The PDK used here is IHP SG13G2 with a modified .lib file: the timing, capacitance and power values were changed, while the .lef, .gds and wire RC files are unchanged. All results below are for the modified .lib, and differ from what the original PDK gives.

==> src/rtl/prog_clk_divider.sv <==
// Programmable clock divider: clk_out has a period of D clk cycles and a 50% duty cycle.
// Odd ratios get their extra half cycle from one negedge flop.
module prog_clk_divider #(
    parameter int WIDTH       = 8,
    parameter int DEFAULT_DIV = 5
) (
    input  logic             clk,
    input  logic             rst,
    input  logic             en,
    input  logic [WIDTH-1:0] div_val,
    input  logic             div_load,
    output logic             clk_out,
    output logic             tick,
    output logic             pending,
    output logic             load_err,
    output logic [WIDTH-1:0] cur_div
);

    localparam logic [WIDTH-1:0] DEF_DIV = WIDTH'(DEFAULT_DIV);
    localparam logic [WIDTH-1:0] ONE     = WIDTH'(1);

    logic [WIDTH-1:0] cnt_reg, cnt_next;
    logic [WIDTH-1:0] cur_div_reg, div_next;
    logic [WIDTH-1:0] shadow_reg, shadow_next;
    logic             pending_reg, pending_next;
    logic             run_reg, run_next;
    logic             tick_reg;
    logic             load_err_reg;
    logic             hi_pos_reg, hi_pos_next;
    logic             hi_neg_reg;

    logic at_wrap;
    logic boundary;
    logic load_ok;
    logic load_bad;

    always_comb begin
        at_wrap  = run_reg && (cnt_reg == cur_div_reg - ONE);
        // A boundary is a wrap while enabled, or a start from the stopped state.
        boundary = en && (at_wrap || !run_reg);
        load_ok  = div_load && (div_val > ONE);
        load_bad = div_load && !load_ok;

        div_next    = (boundary && pending_reg) ? shadow_reg : cur_div_reg;
        shadow_next = load_ok ? div_val : shadow_reg;

        // A load landing on a boundary stays pending for the following boundary.
        pending_next = pending_reg;
        if (load_ok)
            pending_next = 1'b1;
        else if (boundary)
            pending_next = 1'b0;

        run_next = run_reg;
        cnt_next = '0;
        if (boundary) begin
            run_next = 1'b1;
            cnt_next = '0;
        end else if (at_wrap) begin
            run_next = 1'b0;
            cnt_next = '0;
        end else if (run_reg) begin
            cnt_next = cnt_reg + ONE;
        end

        hi_pos_next = run_next && (cnt_next < (div_next >> 1));
    end

    always_ff @(posedge clk or posedge rst) begin
        if (rst) begin
            cnt_reg      <= '0;
            cur_div_reg  <= DEF_DIV;
            shadow_reg   <= '0;
            pending_reg  <= 1'b0;
            run_reg      <= 1'b0;
            tick_reg     <= 1'b0;
            load_err_reg <= 1'b0;
            hi_pos_reg   <= 1'b0;
        end else begin
            cnt_reg      <= cnt_next;
            cur_div_reg  <= div_next;
            shadow_reg   <= shadow_next;
            pending_reg  <= pending_next;
            run_reg      <= run_next;
            tick_reg     <= boundary;
            load_err_reg <= load_bad;
            hi_pos_reg   <= hi_pos_next;
        end
    end

    // Stretches the high phase by half a cycle for odd ratios; already low again
    // before hi_pos_reg next rises, so the OR below cannot glitch.
    always_ff @(negedge clk or posedge rst) begin
        if (rst)
            hi_neg_reg <= 1'b0;
        else
            hi_neg_reg <= hi_pos_reg && cur_div_reg[0];
    end

    assign clk_out  = hi_pos_reg | hi_neg_reg;
    assign tick     = tick_reg;
    assign pending  = pending_reg;
    assign load_err = load_err_reg;
    assign cur_div  = cur_div_reg;

endmodule

==> config.mk <==
export PLATFORM = ihp-sg13g2
export DESIGN_NAME = prog_clk_divider
export DESIGN_NICKNAME = d
export VERILOG_FILES = /design/src/rtl/prog_clk_divider.sv
export SDC_FILE = /design/constraint.sdc
export NUM_CORES = 1
export LEC_CHECK = 0
export BUFFER_PORTS_ARGS = -buffer_cell sg13g2_buf_2
export CORE_ASPECT_RATIO = 1.2
export CORE_UTILIZATION = 60
export CTS_CLUSTER_SIZE = 7
export DETAILED_ROUTE_END_ITERATION = 8
export LIB_FILES = /design/modified/sg13g2_stdcell_typ_1p20V_25C.lib
export PLACE_DENSITY = 0.85
export SLEW_MARGIN = 5
export SYNTH_ARGS = -nofsm -noshare
export SYNTH_HDL_FRONTEND = slang
export SYNTH_SLANG_ARGS = --single-unit
==> constraint.sdc <==
create_clock -name clk -period 3.39 [get_ports clk]
set_input_delay 0.1695 -clock clk [delete_from_list [all_inputs] [get_ports clk]]
set_output_delay 0.1695 -clock clk [all_outputs]
set_load 0.03 [all_outputs]
==> ihp-sg13g2_excerpts/config.mk <==
# Some lines of ihp-sg13g2/config.mk
# The design's config.mk overrides what is set with ?=.
export DONT_USE_CELLS += \
sg13g2_lgcp_1 \
sg13g2_sighold \
sg13g2_slgcp_1 \
sg13g2_dfrbp_2
export MIN_ROUTING_LAYER    ?= Metal2
export MAX_ROUTING_LAYER    ?= Metal5
==> ihp-sg13g2_excerpts/tech.lef <==
# Some lines of ihp-sg13g2/lef/sg13g2_tech.lef
LAYER Metal1
  TYPE ROUTING ;
  DIRECTION HORIZONTAL ;
  PITCH 0.42 ;
  WIDTH 0.16 ;
END Metal1
LAYER Metal2
  TYPE ROUTING ;
  DIRECTION VERTICAL ;
  PITCH 0.48 ;
  WIDTH 0.20 ;
END Metal2
LAYER Metal3
  TYPE ROUTING ;
  DIRECTION HORIZONTAL ;
  PITCH 0.42 ;
  WIDTH 0.20 ;
END Metal3
LAYER Metal4
  TYPE ROUTING ;
  DIRECTION VERTICAL ;
  PITCH 0.48 ;
  WIDTH 0.20 ;
END Metal4
LAYER Metal5
  TYPE ROUTING ;
  DIRECTION HORIZONTAL ;
  PITCH 0.42 ;
  WIDTH 0.20 ;
END Metal5
# Some lines of ihp-sg13g2/lef/sg13g2_stdcell.lef
SITE CoreSite
  CLASS CORE ;
  SIZE 0.48 BY 3.78 ;
END CoreSite
==> ihp-sg13g2_excerpts/setRC.tcl <==
# Some lines of ihp-sg13g2/setRC.tcl
# Resistance in kohm and capacitance in pF, per um of wire. Final timing uses extracted values instead.
set_layer_rc -layer Metal2 -resistance 2.53519E-03 -capacitance 1.69121E-04
set_layer_rc -layer Metal3 -resistance 1.54329E-03 -capacitance 1.82832E-04
set_layer_rc -layer Metal4 -resistance 6.31424E-04 -capacitance 1.66454E-04
set_layer_rc -layer Metal5 -resistance 6.84051E-04 -capacitance 8.57431E-05
set_wire_rc -signal -resistance 2.07259E-03 -capacitance 1.73072E-04
set_wire_rc -clock -resistance 2.48603E-03 -capacitance 1.44812E-04
==> ihp-sg13g2_excerpts/modified/cells.lib <==
/* modified .lib: these are not the original PDK's values */
/* Excerpt of the modified library that the flow read. It holds, for a selection of cell families,
   the type with the most total area after synthesis of the first run. The tables are samples, cut
   to their first index points. Everything else is left out. */
/* /design/modified/sg13g2_stdcell_typ_1p20V_25C.lib (modified) */
library (sg13g2_stdcell_typ_1p20V_25C) {
  delay_model : table_lookup;
  capacitive_load_unit (1,pf);
  leakage_power_unit : "1pW";
  time_unit : "1ns";
  voltage_unit : "1V";
  nom_voltage : 1.2;
  power_lut_template (POWER_7x7ds1) {
    variable_1 : input_transition_time;
    variable_2 : total_output_net_capacitance;
  }
  lu_table_template (TIMING_DELAY_7x7ds1) {
    variable_1 : input_net_transition;
    variable_2 : total_output_net_capacitance;
  }
  power_lut_template (passive_POWER_7x1ds1) {
    variable_1 : input_transition_time;
  }
  cell (sg13g2_a221oi_1) {
    area : 14.5152;
    cell_leakage_power : 157.856;
    pin (Y) {
      direction : "output";
      function : "!((A1*A2)+(B1*B2)+C1)";
      max_capacitance : 0.3;
      timing () {
        related_pin : "A1";
        timing_sense : negative_unate;
        timing_type : combinational;
        cell_rise (TIMING_DELAY_7x7ds1) {
          index_1 ("0.0186, 0.0966, 0.174");
          index_2 ("0.001, 0.0234, 0.039");
          values ( \
            "0.115333, 0.331938, 0.480515", \
            "0.145948, 0.364824, 0.51377", \
            "0.167196, 0.389613, 0.538876" \
          );
        }
      }
    }
    pin (A1) {
      direction : "input";
      capacitance : 0.00341153;
    }
    pin (A2) {
      direction : "input";
      capacitance : 0.00345284;
    }
    pin (B1) {
      direction : "input";
      capacitance : 0.00336321;
    }
    pin (B2) {
      direction : "input";
      capacitance : 0.00347368;
    }
    pin (C1) {
      direction : "input";
      capacitance : 0.00328429;
    }
  }
  cell (sg13g2_and2_1) {
    area : 9.072;
    cell_leakage_power : 114.216;
    pin (X) {
      direction : "output";
      function : "(A*B)";
      max_capacitance : 0.3;
      timing () {
        related_pin : "A";
        timing_sense : positive_unate;
        timing_type : combinational;
        cell_rise (TIMING_DELAY_7x7ds1) {
          index_1 ("0.0186, 0.0966, 0.174");
          index_2 ("0.001, 0.0234");
          values ( \
            "0.0563529, 0.11482", \
            "0.0837141, 0.143008", \
            "0.101669, 0.161666" \
          );
        }
      }
    }
    pin (A) {
      direction : "input";
      capacitance : 0.00251713;
    }
    pin (B) {
      direction : "input";
      capacitance : 0.00251076;
    }
  }
  cell (sg13g2_buf_8) {
    area : 23.5872;
    cell_leakage_power : 692.69;
    pin (X) {
      direction : "output";
      function : "A";
      max_capacitance : 2.4;
      timing () {
        related_pin : "A";
        timing_sense : positive_unate;
        timing_type : combinational;
        cell_rise (TIMING_DELAY_7x7ds1) {
          index_1 ("0.0186, 0.0966");
          index_2 ("0.001, 0.1872, 0.312");
          values ( \
            "0.054753, 0.126137, 0.169126", \
            "0.0918049, 0.164341, 0.207185" \
          );
        }
      }
    }
    pin (A) {
      direction : "input";
      capacitance : 0.00925104;
    }
  }
  cell (sg13g2_dfrbpq_1) {
    area : 48.9888;
    cell_leakage_power : 418.623;
    pin (Q) {
      direction : "output";
      function : "IQ";
      max_capacitance : 0.3;
      timing () {
        related_pin : "CLK";
        timing_sense : non_unate;
        timing_type : rising_edge;
        cell_rise (TIMING_DELAY_7x7ds1) {
          index_1 ("0.0186, 0.0966");
          index_2 ("0.001, 0.0234, 0.039");
          values ( \
            "0.106292, 0.150658, 0.180113", \
            "0.13184, 0.176597, 0.206131" \
          );
        }
      }
    }
    pin (CLK) {
      direction : "input";
      capacitance : 0.00235423;
      internal_power () {
        rise_power (passive_POWER_7x1ds1) {
          index_1 ("0.0186, 0.0966, 0.174");
          values ( \
            "0.0102735, 0.00991427, 0.00993882" \
          );
        }
      }
    }
    pin (D) {
      direction : "input";
      capacitance : 0.00120668;
    }
    pin (RESET_B) {
      direction : "input";
      capacitance : 0.00432366;
    }
    ff (IQ,IQN) {
      clear : "RESET_B'";
      clocked_on : "CLK";
      next_state : "D";
    }
  }
  cell (sg13g2_inv_1) {
    area : 5.4432;
    cell_leakage_power : 52.2927;
    pin (Y) {
      direction : "output";
      function : "!(A)";
      max_capacitance : 0.3;
      timing () {
        related_pin : "A";
        timing_sense : negative_unate;
        timing_type : combinational;
        cell_rise (TIMING_DELAY_7x7ds1) {
          index_1 ("0.0186, 0.0966, 0.174");
          index_2 ("0.001, 0.0234, 0.039");
          values ( \
            "0.0193308, 0.0798031, 0.120449", \
            "0.0374434, 0.119736, 0.162001", \
            "0.0464917, 0.151368, 0.198563" \
          );
        }
      }
    }
    pin (A) {
      direction : "input";
      capacitance : 0.00266673;
    }
  }
  cell (sg13g2_mux2_1) {
    area : 18.144;
    cell_leakage_power : 381.825;
    pin (X) {
      direction : "output";
      function : "(!S*A0)+(S*A1)";
      max_capacitance : 0.3;
      timing () {
        related_pin : "A0";
        timing_sense : positive_unate;
        timing_type : combinational;
        cell_rise (TIMING_DELAY_7x7ds1) {
          index_1 ("0.0186, 0.0966");
          index_2 ("0.001, 0.0234, 0.039");
          values ( \
            "0.0692086, 0.131073, 0.169959", \
            "0.100319, 0.162475, 0.201445" \
          );
        }
      }
      internal_power () {
        related_pin : "S";
        rise_power (POWER_7x7ds1) {
          index_1 ("0.0186, 0.0966, 0.174");
          index_2 ("0.001, 0.0234, 0.039");
          values ( \
            "0.0058999, 0.00614729, 0.00616517", \
            "0.00584053, 0.00607537, 0.00611333", \
            "0.00582025, 0.00600907, 0.00604911" \
          );
        }
      }
    }
    pin (A0) {
      direction : "input";
      capacitance : 0.00241908;
    }
    pin (A1) {
      direction : "input";
      capacitance : 0.00250961;
    }
    pin (S) {
      direction : "input";
      capacitance : 0.00439377;
    }
  }
  cell (sg13g2_nand2_1) {
    area : 7.2576;
    cell_leakage_power : 99.1196;
    pin (Y) {
      direction : "output";
      function : "!(A*B)";
      max_capacitance : 0.3;
      timing () {
        related_pin : "A";
        timing_sense : negative_unate;
        timing_type : combinational;
        cell_rise (TIMING_DELAY_7x7ds1) {
          index_1 ("0.0186, 0.0966, 0.174");
          index_2 ("0.001, 0.0234, 0.039");
          values ( \
            "0.0147667, 0.0564592, 0.0845624", \
            "0.0284086, 0.0841834, 0.113289", \
            "0.0352165, 0.10615, 0.138732" \
          );
        }
      }
    }
    pin (A) {
      direction : "input";
      capacitance : 0.00320338;
    }
    pin (B) {
      direction : "input";
      capacitance : 0.00330571;
    }
  }
  cell (sg13g2_nor2_1) {
    area : 7.2576;
    cell_leakage_power : 65.5096;
    pin (Y) {
      direction : "output";
      function : "!(A+B)";
      max_capacitance : 0.3;
      timing () {
        related_pin : "A";
        timing_sense : negative_unate;
        timing_type : combinational;
        cell_rise (TIMING_DELAY_7x7ds1) {
          index_1 ("0.0186, 0.0966, 0.174");
          index_2 ("0.001, 0.0234, 0.039");
          values ( \
            "0.0360752, 0.148709, 0.225919", \
            "0.0564251, 0.175474, 0.252944", \
            "0.0674825, 0.198829, 0.277286" \
          );
        }
      }
      internal_power () {
        related_pin : "B";
        rise_power (POWER_7x7ds1) {
          index_1 ("0.0186, 0.0966, 0.174");
          index_2 ("0.001, 0.0234, 0.039");
          values ( \
            "0.0015888, 0.00188597, 0.00188775", \
            "0.00152947, 0.00170581, 0.00173107", \
            "0.00163907, 0.00169008, 0.00170362" \
          );
        }
      }
    }
    pin (A) {
      direction : "input";
      capacitance : 0.00343597;
    }
    pin (B) {
      direction : "input";
      capacitance : 0.00329854;
    }
  }
  cell (sg13g2_o21ai_1) {
    area : 9.072;
    cell_leakage_power : 93.7136;
    pin (Y) {
      direction : "output";
      function : "!((A1+A2)*B1)";
      max_capacitance : 0.3;
      timing () {
        related_pin : "A1";
        timing_sense : negative_unate;
        timing_type : combinational;
        cell_rise (TIMING_DELAY_7x7ds1) {
          index_1 ("0.0186, 0.0966");
          index_2 ("0.001, 0.0234, 0.039");
          values ( \
            "0.043447, 0.145358, 0.21514", \
            "0.0619764, 0.166421, 0.236387" \
          );
        }
      }
    }
    pin (A1) {
      direction : "input";
      capacitance : 0.0028321;
    }
    pin (A2) {
      direction : "input";
      capacitance : 0.0028061;
    }
    pin (B1) {
      direction : "input";
      capacitance : 0.00269609;
    }
  }
  cell (sg13g2_or2_1) {
    area : 9.072;
    cell_leakage_power : 108.001;
    pin (X) {
      direction : "output";
      function : "(A+B)";
      max_capacitance : 0.3;
      timing () {
        related_pin : "A";
        timing_sense : positive_unate;
        timing_type : combinational;
        cell_rise (TIMING_DELAY_7x7ds1) {
          index_1 ("0.0186, 0.0966, 0.174");
          index_2 ("0.001, 0.0234, 0.039");
          values ( \
            "0.0462207, 0.10032, 0.135935", \
            "0.0766949, 0.131223, 0.166881", \
            "0.0963475, 0.151588, 0.187213" \
          );
        }
      }
    }
    pin (A) {
      direction : "input";
      capacitance : 0.00195031;
    }
    pin (B) {
      direction : "input";
      capacitance : 0.00181472;
    }
  }
  cell (sg13g2_xor2_1) {
    area : 14.5152;
    cell_leakage_power : 160.791;
    pin (X) {
      direction : "output";
      function : "(A^B)";
      max_capacitance : 0.3;
      timing () {
        related_pin : "A";
        timing_sense : non_unate;
        timing_type : combinational;
        cell_rise (TIMING_DELAY_7x7ds1) {
          index_1 ("0.0186, 0.0966, 0.174");
          index_2 ("0.001, 0.0234, 0.039");
          values ( \
            "0.0475682, 0.15444, 0.227637", \
            "0.0707451, 0.181251, 0.254686", \
            "0.0849285, 0.20382, 0.27787" \
          );
        }
      }
    }
    pin (A) {
      direction : "input";
      capacitance : 0.00465367;
    }
    pin (B) {
      direction : "input";
      capacitance : 0.00415984;
    }
  }
}
# results with the modified .lib
# The excerpt's cells in the synthesized netlist of the first run
# cell_type count total_area_um2
set synth_cell_usage {}
lappend synth_cell_usage {dfrbpq_1 30 1469.7}
lappend synth_cell_usage {mux2_1 12 217.7}
lappend synth_cell_usage {nor2_1 16 116.1}
lappend synth_cell_usage {inv_1 19 103.4}
lappend synth_cell_usage {or2_1 10 90.7}
lappend synth_cell_usage {nand2_1 12 87.1}
lappend synth_cell_usage {o21ai_1 9 81.6}
lappend synth_cell_usage {a221oi_1 5 72.6}
lappend synth_cell_usage {xor2_1 5 72.6}
lappend synth_cell_usage {and2_1 4 36.3}
lappend synth_cell_usage {buf_8 1 23.6}
lappend synth_cell_usage {{types not in the excerpt (18)} 49 535.1}
lappend synth_cell_usage {total 172 2906.6}

# results with the modified .lib
==> results_dict.tcl, run 1 <==
set metrics [dict create \
    status "finished, final reports clean" \
    wl_um 4996 \
    portBuffers 23 \
    finalSetupTns_ns 0 \
    hp-start "div_val[2]" \
    num-fill-cells 210 \
    num_antenna_cells 0 \
    power_density_mw_per_mm2 181.5 \
    cts_resized 0 \
    yosys.area.top_type "dfrbpq_1" \
    fin_cells 210 \
    rsz0062_at_grt "no" \
    place_hpwl_um 3993 \
    grt_pass1_vias 1292 \
    gp_congestion 0.5156 \
    antenna_found_initial 0 \
    crit_path_end_kind "primary output" \
    rr_endpoint "hi_neg_reg$_DFF_NP0_" \
    max_slew_margin_pct 87.40 \
    maxCapViolCount 0 \
    cts_tree "done" \
    ff_latch_area_mm2 0.001470 \
    cts_made_buffers 9 \
    path_cells "or2_1 -> buf_2" \
    finalHoldViolations 0 \
    core_mm2 0.004516 \
    yosys.area.top_type_share_pct 50.56 \
    synth_cells 172 \
    wl_metal2_um 2818 \
    cts.sinks 30 \
    rows 19 \
    grt_use_total_pct 7.108 \
    start_kind "flop" \
    wire_per_inst_um 23.79 \
    finalPower_w 0.0005927 \
    drcViolationCount 0 \
    num_io_pins 24 \
    postCtsHoldBufs 0 \
    cp_num_buf_inv 1 \
    clk_latency_ns 0.20 \
    die_w_um 98.54 \
    max-clock-path-buffers 2 \
    finClkSkew_ns 0.007334 \
    rrSetupSlack_ns 1.40 \
    syn-num-nets 184 \
    clk_pin_slew_ns 0.03 \
    via_per_inst 6.195 \
    dpl.cell_count 199 \
    maxSlewViolCount 0 \
    yosys_warnings 1 \
    first_iter_violations 133 \
    die_h_um 111.2 \
    synthTopCellsByArea "dfrbpq_1 (51%), mux2_1 (7.5%), nor2_1 (4.0%)" \
    crit_family "flip-flops" \
    hp-class "in -> reg" \
    wl_metal3_um 1924 \
    grt_max_degree 9 \
    r2r.worst_path.cells 1 \
    crit_required_ns 3.22 \
    cp.arrival_ns 2.18 \
    setup_viol 0 \
    grt_pass1_wl_um 8316 \
    crit_type "reg -> out" \
    irDropWorstVdd_mv 1.930 \
    nWellTaps 0 \
    grt_overflow_total 0 \
    ant_nets 0 \
    metal4_length_um 252 \
    vias 1301 \
    crit_fanout 1 \
    cts-root-buf "buf_4" \
    leakagePower_nw 95.06 \
    nNetsFinal 222 \
    cpPeakStageDelay_ns 0.11 \
    synth-seq-cells 30 \
    tightest_slew_ns 0.3160 \
    synth_area_mm2 0.002907 \
    dr.pass1.iters 4 \
    cts_setup_buffers 0 \
    synth.lib_cells_used.distinct 29 \
    area_growth_pct 12.36 \
    drive_gt1_share_pct 17.14 \
    avgSynthCellArea_um2 16.90 \
    hold_depth 3 \
    start_util_pct 64.36 \
    yosysSeqAreaShare_pct 50.56 \
    rr_startpoint "cur_div[0]$_DFFE_PP1P_" \
    slowest_stage "dfrbpq_1" \
    drv_fanout 0 \
    whs_endpoint "shadow_reg[2]$_DFFE_PP0P_" \
    die-area_mm2 0.01096 \
    htreeDepth 3 \
    multi_input_area_mm2 0.001288 \
]
layout by cell type (no fill, tap or decap), drive strengths merged, types with 8 or more instances in the layout:
cell     n
inv     19
nor2b   10
o21ai    9
a21oi    8
mux2    13
dfrbpq  30
or2     10
nand2   12
buf     41
nor2    16
worst min-delay path, delay by kind of cell:
kind            cells  cell delay (ns)
simple gates        1             0.02
buf+inv             1             0.06
compound gates      1             0.02
power by group:
part	internal, W	switching (W)	total (W)
Clock	0.0000606	0.0000737	0.000134
Sequential	0.000438	0.00000388	0.000442
Combinational	0.00000640	0.0000104	0.0000168
Total	0.000505	0.0000880	0.000593
final cells by class:
| cell class | count | share of cell area, % |
|---|---|---|
| inverters | 18 | 3.000 |
| flip-flops and latches | 30 | 45.00 |
| repair buffers | 30 | 7.944 |
| clock inverters | 1 | 0.1667 |
| multi-input cells | 120 | 39.44 |
| clock buffers | 11 | 4.444 |
cells by family (layout without fill, tap and decap cells):
group | Yosys count | in the layout | synth area share (%)
buf+inv | 22 | 60 | 5.119
xor+xnor | 9 | 9 | 4.495
compound gates | 27 | 27 | 10.17
flops | 30 | 30 | 50.56
simple gates | 71 | 71 | 21.47
mux | 13 | 13 | 8.178
cells in the mapped netlist (all sizes together):
library cell and count:
a21o 2, a21oi 8, a221oi 5, a22oi 3, and2 4, and3 1
buf 3, dfrbpq 30, inv 19, mux2 13, nand2 12, nand2b 2
nand3 2, nand3b 1, nand4 3, nor2 16, nor2b 10, nor3 6
nor4 3, o21ai 9, or2 10, or4 1, xnor2 4, xor2 5
worst max-delay path by stage:
stage                           endpoint                 start  cells after the start  slack (ns)
finish                           clk_out  hi_neg_reg$_DFF_NP0_                      2        1.04
global placement    hi_neg_reg$_DFF_NP0_                   rst                      2        1.23
global route                     clk_out  hi_neg_reg$_DFF_NP0_                      2        1.00
detailed placement  hi_neg_reg$_DFF_NP0_                   rst                      2        1.23
CTS                              clk_out  hi_neg_reg$_DFF_NP0_                      2        1.03
floorplan           hi_neg_reg$_DFF_NP0_                   rst                      1         1.0
per-layer routing:
metal   GRT usage [%]  vias to the layer above  part of all wire [%]
Metal1              -                      685                     -
Metal2          20.23                      570                    56
Metal3          9.433                       46                    39
Metal4              0                        0                   5.0
Metal5              0                        -                     0
per-stage QoR:
step	hold slack, ns	utilization (%)	instance area [um2]	setup WS (ns)
floorplan	0.1760	-	2907	0.9958
global placement	0.1901	69.10	3121	1.233
detailed placement	0.1972	69.10	3121	1.230
CTS	0.08660	72.32	3266	1.029
global route	0.07168	72.32	3266	1.002
finish	0.09574	72.32	3266	1.036
(Power assumes the default switching activity.)
==> run 2: changes to the inputs <==
Settings changed: CORE_UTILIZATION 60 to 51, PLACE_DENSITY 0.85 to 0.77.
Clock period 3.39 ns to 1.9 ns, I/O delays scaled along.
# results with the modified .lib
==> run 2 against run 1 <==
- power rose by 83%
- worst hold slack got worse by 0.073 ns
- first-iteration DRC count fell by 42%
- sequential share of layout area fell by 0.45 points
- clock skew rose by 0.0068 ns
- design area rose by 1.0%
- die area rose by 12%
- critical endpoint is now hi_pos_reg$_DFF_PP0_
- largest cell class unchanged
- largest power group unchanged
- highest routed layer unchanged
==> results_dict.tcl, run 2 (synthesized netlist as in run 1, its figures left out) <==
set metrics [dict create \
    wl_metal2_um 2729 \
    dr.pass1.iters 4 \
    via_per_inst 6.251 \
    p_comb_share_pct 2.7 \
    seqPwrFrac_pct 72.4 \
    cts_tree "done" \
    die_h_um 117.7 \
    final_common_cell "dfrbpq_1" \
    stdcell_area_mm2 0.003299 \
    crit_path_end_kind "flop" \
    cts.sinks 30 \
    finClkSkew_ns 0.01414 \
    cp.arrival_ns 1.73 \
    max_slew_margin_pct 87.62 \
    setup_viol 0 \
    grt_overflow_total 0 \
    clkPwrFrac_pct 24.9 \
    rsz0062_at_grt "no" \
    portBuffers 23 \
    fmax_ghz 0.6263 \
    gp_congestion 0.4934 \
    r2r.worst_path.cells 11 \
    cts_setup_buffers 0 \
    place_hpwl_um 4215 \
    start_util_pct 53.35 \
    crit_type "reg -> reg" \
    start_kind "flop" \
    nWellTaps 0 \
    ant_nets 0 \
    rr_endpoint "hi_pos_reg$_DFF_PP0_" \
    grt_use_total_pct 6.622 \
    critPathLaunch "cur_div[0]$_DFFE_PP1P_" \
    grt_max_degree 9 \
    clk_latency_ns 0.21 \
    maxSlewViolCount 0 \
    wl_um 5212 \
    postCtsHoldBufs 0 \
    drcViolationCount 0 \
    grt_pass1_vias 1475 \
    switching_share_pct 15.96 \
    hp-class "in -> reg" \
    metal4_length_um 353 \
    holdWs_ns 0.02290 \
    finalSetupTns_ns 0 \
    rows 21 \
    finalHoldViolations 0 \
    cts_made_buffers 9 \
    vias 1344 \
    rrSetupSlack_ns 0.30 \
    tightest_slew_ns 0.3105 \
    rr_startpoint "cur_div[0]$_DFFE_PP1P_" \
    num-fill-cells 289 \
    status "finished, final reports clean" \
    irDropWorstVdd_mv 3.479 \
    max-clock-path-buffers 2 \
    cp-endpoint "hi_pos_reg$_DFF_PP0_" \
    period_share_pct 84.03 \
    power.switching_w 0.0001733 \
    clk_pin_slew_ns 0.04 \
    leakagePower_nw 151.2 \
    maxCapViolCount 0 \
    crit_fanout 8 \
    wl_metal3_um 2130 \
    htreeDepth 3 \
    num_io_pins 24 \
    power_density_mw_per_mm2 329.3 \
    final_cell_mix "dfrbpq_1 (30), buf_2 (23), inv_1 (21)" \
    placed_cell_area_mm2 0.003121 \
    drv_fanout 0 \
    cts-root-buf "buf_4" \
    first_iter_violations 77 \
    area_growth_pct 13.48 \
    crit_required_ns 2.03 \
    grt_pass1_wl_um 8812 \
    wire_per_inst_um 24.24 \
    antenna_found_initial 0 \
    period_needed_ns 1.597 \
    die_w_um 103.9 \
    die-area_mm2 0.01223 \
    cts_resized 0 \
    nNetsFinal 222 \
    drive_gt1_share_pct 16.74 \
    p_int_w 0.0009128 \
    core_mm2 0.005449 \
    num_antenna_cells 0 \
]
[run 2: changes by cell type in the layout (fill, tap and decap cells not counted)]
cell / before / now
buf_1: 9 / 12
inv_1: 19 / 21
[run 2: per-stage QoR]
stage | setup WS, ns | instances | power (W) | util [%]
floorplan | 0.3253 | 172 | 0.0008116 | -
global placement | 0.3598 | 199 | 0.0008253 | 57.28
detailed placement | 0.3261 | 199 | 0.0008273 | 57.28
CTS | 0.3170 | 215 | 0.001095 | 60.54
global route | 0.1800 | 215 | 0.001135 | 60.54
finish | 0.3034 | 215 | 0.001086 | 60.54
[run 2: worst min path at each step]
stage / start / end / cells after the start
2_1_floorplan: div_val[2] / shadow_reg[2]$_DFFE_PP0P_ / 2
3_3_place_gp: shadow_reg[1]$_DFFE_PP0P_ / cur_div[1]$_DFF_PP0_ / 2
3_5_place_dp: shadow_reg[1]$_DFFE_PP0P_ / cur_div[1]$_DFF_PP0_ / 2
4_1_cts: div_val[2] / shadow_reg[2]$_DFFE_PP0P_ / 3
5_1_grt: div_val[2] / shadow_reg[2]$_DFFE_PP0P_ / 3
6_report: div_val[2] / shadow_reg[2]$_DFFE_PP0P_ / 3
[run 2: cell type report]
type                       count  area [um2]  area share [%]
clock buffer                  14       166.9           5.061
clock inverter                 3       16.33          0.4950
inverter                      18       97.98           2.970
multi-input combinational    120        1288           39.05
sequential                    30        1470           44.55
timing repair buffer          30       259.5           7.866
[run 2: power by group through the flow]
stage	Clock [W]	Sequential, W	Combinational [W]
2_1_floorplan	0.00000326	0.000791	0.0000169
3_3_place_gp	0.00000326	0.000794	0.0000282
3_5_place_dp	0.00000326	0.000794	0.0000297
4_1_cts	0.000278	0.000787	0.0000300
5_1_grt	0.000312	0.000788	0.0000344
6_report	0.000270	0.000786	0.0000296
[run 2: layer usage]
layer,up-vias,share of wire (%),track usage [%]
Metal1,684,-,-
Metal2,599,52,17.50
Metal3,61,41,9.394
Metal4,0,6.8,0.7109
Metal5,-,0,0
[run 2: critical path: stages (launching register included)]
cell      delay, ns
dfrbpq_1       0.16
nand3b_1       0.13
nor4_1         0.17
a221oi_1       0.09
a21oi_2        0.15
a21o_1         0.25
buf_1          0.17
mux2_1         0.16
nor2_1         0.05
a22oi_1        0.08
o21ai_1        0.04
nand4_1        0.07
==> run 3: changes to the inputs <==
Settings changed: CORE_UTILIZATION 51 to 57, PLACE_DENSITY 0.77 to 0.81.
Clock period 1.9 ns to 1.67 ns, I/O delays scaled along.
# results with the modified .lib
==> run 3 against run 2 <==
- design area increased by 0.16%
- global-route usage grew 0.38 points
- sequential power grew 14%
- combinational power is 20% higher
- via count is 1.3% lower
- flip-flop and latch count unchanged
- critical path depth shrank 2
- critical path type unchanged
- critical endpoint unchanged
- largest power group unchanged
==> results_dict.tcl, run 3 (synthesized netlist as in run 1, its figures left out) <==
set metrics [dict create \
    status "finished, final reports clean" \
    utilization_pct 67.44 \
    crit_fanout 6 \
    rrSetupSlack_ns 0.12 \
    wl_metal2_um 2893 \
    area_growth_pct 13.67 \
    htreeDepth 3 \
    start_kind "flop" \
    die_w_um 100.2 \
    grt_max_degree 9 \
    vias 1326 \
    nNetsFinal 226 \
    clk_latency_ns 0.21 \
    drv_fanout 0 \
    power_density_mw_per_mm2 365.6 \
    nWellTaps 0 \
    maxCapViolCount 0 \
    grt_overflow_total 0 \
    critPathLaunch "cur_div[0]$_DFFE_PP1P_" \
    wire_per_inst_um 24.36 \
    gp_congestion 0.5149 \
    cts_resized 0 \
    antenna_found_initial 0 \
    num-fill-cells 254 \
    num_antenna_cells 0 \
    finalHoldViolations 0 \
    cts-root-buf "buf_4" \
    hp-class "in -> reg" \
    fin_cells 214 \
    period_share_pct 92.71 \
    final_common_cell "dfrbpq_1" \
    leakagePower_nw 115.6 \
    clk_pin_slew_ns 0.03 \
    portBuffers 23 \
    rows 20 \
    dr.pass1.iters 4 \
    grt_pass1_wl_um 8258 \
    wl_um 5214 \
    wl_metal3_um 2049 \
    cts.sinks 30 \
    via_per_inst 6.196 \
    period_needed_ns 1.548 \
    maxSlewViolCount 0 \
    r2r.worst_path.cells 9 \
    start_util_pct 59.33 \
    rr_endpoint "hi_pos_reg$_DFF_PP0_" \
    metal4_length_um 272 \
    max-clock-path-buffers 2 \
    drive_gt1_share_pct 16.82 \
    crit_path_end_kind "flop" \
    first_iter_violations 110 \
    irDropWorstVdd_mv 3.780 \
    die-area_mm2 0.01134 \
    final_cell_mix "dfrbpq_1 (30), buf_2 (23), inv_1 (19)" \
    setup_viol 0 \
    cts_tree "done" \
    grt_pass1_vias 1289 \
    cp-endpoint "hi_pos_reg$_DFF_PP0_" \
    ant_nets 0 \
    num_io_pins 24 \
    grt_use_total_pct 7.007 \
    core_mm2 0.004899 \
    rr_startpoint "cur_div[0]$_DFFE_PP1P_" \
    crit_required_ns 1.80 \
    finClkSkew_ns 0.01124 \
    tightest_slew_ns 0.3312 \
    dpl.cell_count 200 \
    fmax_ghz 0.6459 \
    crit_type "reg -> reg" \
    drcViolationCount 0 \
    cts_made_buffers 9 \
    cp.arrival_ns 1.68 \
    place_hpwl_um 4149 \
    max_slew_margin_pct 86.79 \
    die_h_um 113.2 \
]
run 3: cell count changes in the layout (fill, tap and decap cells not counted):
| cell | before | now |
|---|---|---|
| inv_1 | 21 | 19 |
| dlygate4sd3_1 | 0 | 1 |
run 3: where the power goes:
group,switching [W],internal [W]
Clock,0.000153,0.000123
Combinational,0.0000219,0.0000137
Sequential,0.00000792,0.000888
Total,0.000183,0.00102
run 3: what timing repair did:
action                                  4_1_cts  5_1_grt
endpoints found under the hold margin         0        1
hold buffers                                  0        1
endpoints found under the setup margin        0        1
setup buffers                                 0        2
run 3: worst max-delay path: stages (launching register included):
cell and delay [ns]:
dfrbpq_1 0.16, nand3b_1 0.12, or2_1 0.11, a221oi_1 0.19
a21oi_2 0.09, a221oi_1 0.33, a221oi_1 0.19, o21ai_1 0.07
a21o_1 0.14, nand4_1 0.06
run 3: per-stage QoR:
step	hold WS (ns)	total power, W	TNS [ns]	instance area [um2]	worst slack, ns
final	0.01200	0.001208	0	3304	0.1217
after global routing	0.004916	0.001248	-0.001127	3304	-0.001127
after CTS	0.001097	0.001213	0	3273	0.1503
after detailed placement	0.1957	0.0009427	0	3128	0.1808
after global placement	0.1899	0.0009394	0	3128	0.2398
after floorplan	0.1418	0.0009233	0	2907	0.2218
run 3: final cells by class:
class                           count  area [um2]  area share, %
Timing Repair Buffer               34       297.6          9.006
Inverter                           18       97.98          2.965
Multi-Input combinational cell    120        1288          38.99
Clock inverter                      1       5.443         0.1647
Clock buffer                       11       145.2          4.393
Sequential cell                    30        1470          44.48
run 3: worst min-delay path by stage:
stage | start | endpoint | cells past startpoint
global placement | shadow_reg[1]$_DFFE_PP0P_ | cur_div[1]$_DFF_PP0_ | 2
global route | div_val[2] | shadow_reg[2]$_DFFE_PP0P_ | 3
CTS | div_val[2] | shadow_reg[2]$_DFFE_PP0P_ | 3
detailed placement | shadow_reg[1]$_DFFE_PP0P_ | cur_div[1]$_DFF_PP0_ | 2
finish | div_val[2] | shadow_reg[2]$_DFFE_PP0P_ | 3
floorplan | div_val[2] | shadow_reg[2]$_DFFE_PP0P_ | 2
run 3: metal layers:
metal / up-vias / global-route usage [%] / share of wire [%]
Metal1: 690 / - / -
Metal2: 589 / 19.97 / 55
Metal3: 47 / 9.285 / 39
Metal4: 0 / 0 / 5.2
Metal5: - / 0 / 0
